**config.mk**
```make
export PLATFORM = ihp-sg13g2
export DESIGN_NAME = piso_tx
export DESIGN_NICKNAME = d
export VERILOG_FILES = /design/src/rtl/piso_tx.sv
export SDC_FILE = /design/constraint.sdc
export NUM_CORES = 1
export LEC_CHECK = 0
export BUFFER_PORTS_ARGS = -buffer_cell sg13g2_buf_2
export CORE_UTILIZATION = 65
export CTS_BUF_LIST = sg13g2_buf_4
export DETAILED_ROUTE_END_ITERATION = 10
export GPL_ROUTABILITY_DRIVEN = 0
export PLACE_DENSITY = 0.95
export SLEW_MARGIN = 30
export SYNTH_ARGS = -nofsm -noshare
export SYNTH_HDL_FRONTEND = slang
export SYNTH_SLANG_ARGS = --single-unit
```
**constraint.sdc**
```tcl
create_clock -name clk -period 2.1 [get_ports clk]
set_clock_uncertainty 0.15 [all_clocks]
set_input_delay 0.42 -clock clk [delete_from_list [all_inputs] [get_ports clk]]
set_output_delay 0.42 -clock clk [all_outputs]
set_load 0.02 [all_outputs]
```
**src/rtl/piso_tx.sv**
```systemverilog
// 7-bit parallel-in / serial-out transmitter: one-word holding register, START strobe,
// LSB-first data bits held CYCLES_PER_BIT+1 clocks each, then a one-clock DONE pulse.
module piso_tx #(
    parameter int unsigned CYCLES_PER_BIT = 0
) (
    input  logic       clk,
    input  logic       reset_n,
    input  logic [6:0] i_data,
    input  logic       i_valid,
    output logic       o_ready,
    output logic       o_start,
    output logic       o_data_out,
    output logic       o_busy,
    output logic       o_done
);

    localparam int unsigned DATA_W = 7;
    localparam int unsigned CNT_W  = 8;
    localparam int unsigned BIT_W  = 3;

    localparam logic [CNT_W-1:0] CYC_LAST = CNT_W'(CYCLES_PER_BIT);
    localparam logic [BIT_W-1:0] BIT_LAST = BIT_W'(DATA_W - 1);

    // One-hot so that corrupted encodings exist and fall into the default arm.
    typedef enum logic [3:0] {
        IDLE  = 4'b0001,
        START = 4'b0010,
        SHIFT = 4'b0100,
        DONE  = 4'b1000
    } state_t;

    state_t              state;
    logic [DATA_W-1:0]   hold_reg;
    logic                hold_full;
    logic [DATA_W-1:0]   shift_reg;
    logic [CNT_W-1:0]    cyc_cnt;
    logic [BIT_W-1:0]    bit_cnt;
    logic                accept;

    assign o_ready = ~hold_full;
    assign accept  = i_valid & ~hold_full;

    // Outputs are registered alongside the state so they line up with it exactly.
    always_ff @(posedge clk or negedge reset_n) begin
        if (!reset_n) begin
            state      <= IDLE;
            hold_reg   <= '0;
            hold_full  <= 1'b0;
            shift_reg  <= '0;
            cyc_cnt    <= '0;
            bit_cnt    <= '0;
            o_start    <= 1'b0;
            o_data_out <= 1'b0;
            o_busy     <= 1'b0;
            o_done     <= 1'b0;
        end else begin
            if (accept) begin
                hold_reg  <= i_data;
                hold_full <= 1'b1;
            end

            case (state)
                IDLE: begin
                    if (hold_full) begin
                        shift_reg  <= hold_reg;
                        hold_full  <= 1'b0;
                        cyc_cnt    <= '0;
                        bit_cnt    <= '0;
                        state      <= START;
                        o_start    <= 1'b1;
                        o_busy     <= 1'b1;
                        o_data_out <= 1'b0;
                        o_done     <= 1'b0;
                    end
                end

                START: begin
                    if (cyc_cnt == CYC_LAST) begin
                        cyc_cnt    <= '0;
                        state      <= SHIFT;
                        o_start    <= 1'b0;
                        o_data_out <= shift_reg[0];
                    end else begin
                        cyc_cnt <= cyc_cnt + CNT_W'(1);
                    end
                end

                SHIFT: begin
                    if (cyc_cnt == CYC_LAST) begin
                        cyc_cnt   <= '0;
                        shift_reg <= shift_reg >> 1;
                        bit_cnt   <= bit_cnt + BIT_W'(1);
                        if (bit_cnt == BIT_LAST) begin
                            state      <= DONE;
                            o_done     <= 1'b1;
                            o_data_out <= 1'b0;
                        end else begin
                            o_data_out <= shift_reg[1];
                        end
                    end else begin
                        cyc_cnt <= cyc_cnt + CNT_W'(1);
                    end
                end

                DONE: begin
                    state      <= IDLE;
                    o_done     <= 1'b0;
                    o_busy     <= 1'b0;
                    o_data_out <= 1'b0;
                end

                default: begin
                    state      <= IDLE;
                    cyc_cnt    <= '0;
                    bit_cnt    <= '0;
                    o_start    <= 1'b0;
                    o_data_out <= 1'b0;
                    o_busy     <= 1'b0;
                    o_done     <= 1'b0;
                end
            endcase
        end
    end

endmodule

```
==> metrics.yaml <==
rows: 18
clk_pin_slew_worst_paths_ps: 50
yosysTopAreaCellShare_pct: 51.20
die_x_um: 105.7
dpl.hpwl_mm: 3.938
power.total_mw: 2.163
ys.warnings.count: 1
grt_usage_pct: 7.064
tns_ps: 0
synth_ff_type: "dfrbpq_1"
period_minus_slack_ps: 1517
vias_per_cell: 6.693
cts_tree: "done"
drt-wirelength-per-cell_um: 24.95
drtAntennaViolNets: 0
synthesis.nets: 185
synth.most_common_cell: "dfrbpq_1"
clock_latency_ps: 220
wl_mm: 5.115
cts_buffers: 9
synth_cell_types: 31
nets: 211
synth_seq_cells: 34
fp.coreArea_um2: 4768
die_h_um: 105.7
powerDensity_nw_per_um2: 625.9
grt_start_max_net_pins: 9
syn-cell-area_um2: 3253
cts_setup_buffers: 0
synth_common_cells: "dfrbpq_1, mux2_1, o21ai_1"
worstSetupStartpointType: "flip-flop"
fin_area_um2: 3456
cts_resized: 0
clockBufferDepth: 2
critPathArrivalTime_ps: 1470
required_ps: 2050
cts_sinks: 34
status: "finished clean"
hold_viol: 0
htreeDepth: 3
min_path_type: "reg2reg"
avgSynthCellArea_um2: 18.59
firstDrtPassIters: 4
vias: 1372
yosys.area.top_type: "dfrbpq_1"
worstSetupPathType: "reg2reg"
n_tap_cell: 0
worst-r2r-setup-slack_ps: 580
rsz0062_at_grt: "no"
antenna_found_initial: 0
drtIter0Drc: 113
fin_util_pct: 72.49
leakagePower_nw: 103.5
placedInstanceArea_um2: 3293
relSlewSlack_pct: 81.87
finalSetupViolCount: 0
drv_fanout: 0
placed_cells: 190
diodes: 0
netlist_top_cells_area: "dfrbpq_1, mux2_1, o21ai_1, a21o_1, a21oi_1"
grt_pass1_wl_mm: 8.524
drive_above_1_share_pct: 15.12
fmax_mhz: 659.1
grt_pass1_vias: 1399
initial_core_util_pct: 68.23
worstMarginPinSlew_ps: 454.6
instances_no_fill: 205
setup.worst_path.end_class: "flip-flop"
drc: 0
largest_reg_flops: 8
fp.dieArea_um2: 11180
clockRootBuffer: "buf_4"
area_delta_synth_final_pct: 6.246
ctsHoldBuffers: 0
slew_viol_final: 0
io_buffers: 14
netlist_instances: 175
finalCritPeriodShare_pct: 72.25
grt_remaining_overflow: 0
ir_drop_uv: 3692
fillCellCount: 202
cp_max_fo: 7
drv_cap: 0
synth-seq-area-share_pct: 51.20
io_pins: 15
-- worst max-delay path, cell delays in order, from the launching register on --
cell and delay, ps:
dfrbpq_1 210, nor2_2 130, nand3_1 230, o21ai_1 440, mux2_1 250
-- stage by stage --
stage	setup WS (ps)	hold WS (ps)
floorplan	888.4	112.3
global placement	664.2	136.7
detailed placement	603.8	150.0
CTS	602.4	162.5
global route	487.1	178.1
finish	582.8	162.3
-- per-layer routing --
layer | routed length [µm] | vias to the layer above | GRT usage [%]
Metal5 | 0 | - | 0
Metal4 | 291 | 0 | 0.4842
Metal3 | 2159 | 54 | 10.40
Metal2 | 2663 | 620 | 18.44
Metal1 | - | 698 | -
-- power by group --
part           switching (mW)  internal (mW)
Clock                   0.161          0.165
Combinational           0.316          0.290
Sequential             0.0740           1.16
Total                   0.551           1.61
-- final cells by class --
type                    count  area (µm²)  area share, %
clock buffers               9       130.6          3.780
multi-input cells         120        1355          39.21
repair buffers             26       217.7          6.299
flip-flops and latches     34        1666          48.19
clock inverters             6       32.66         0.9449
inverters                  10       54.43          1.575
-- cells by family after synthesis --
| logic type | after synthesis | share of synthesized area (%) |
|---|---|---|
| mux | 18 | 10.04 |
| xor+xnor | 3 | 1.339 |
| compound gates | 38 | 11.77 |
| buf+inv | 21 | 7.139 |
| flops | 34 | 51.20 |
| simple gates | 61 | 18.52 |
-- layout by cell type, fill, tap and decap left out, drive strengths merged, types with 2 or more instances in the layout --
master / netlist / layout
nor2: 5 / 5
a21o: 8 / 8
mux2: 18 / 18
and3: 3 / 3
nand3b: 4 / 4
or2: 3 / 3
buf: 11 / 35
nand3: 8 / 8
dfrbpq: 34 / 34
inv: 10 / 16
a22oi: 2 / 2
o21ai: 18 / 18
a21oi: 10 / 10
xor2: 2 / 2
and2: 3 / 3
nand4: 6 / 6
nor3: 8 / 8
nand2: 12 / 12
nand2b: 3 / 3
nor2b: 2 / 2
nor4: 2 / 2
-- final timing paths --
check / from / cells past startpoint / endpoint
setup / recovery: state[1]$_DFFE_PN0P_ / 4 / shift_reg[4]$_DFFE_PN0P_
hold / removal: hold_reg[0]$_DFFE_PN0P_ / 2 / hold_reg[0]$_DFFE_PN0P_
setup reg to reg: state[1]$_DFFE_PN0P_ / 4 / shift_reg[4]$_DFFE_PN0P_
hold reg to reg: hold_reg[0]$_DFFE_PN0P_ / 2 / hold_reg[0]$_DFFE_PN0P_
max in group asynchronous: reset_n / 3 / cyc_cnt[5]$_DFFE_PN0P_
min in group asynchronous: reset_n / 1 / shift_reg[5]$_DFFE_PN0P_
(Power assumes the default switching activity.)
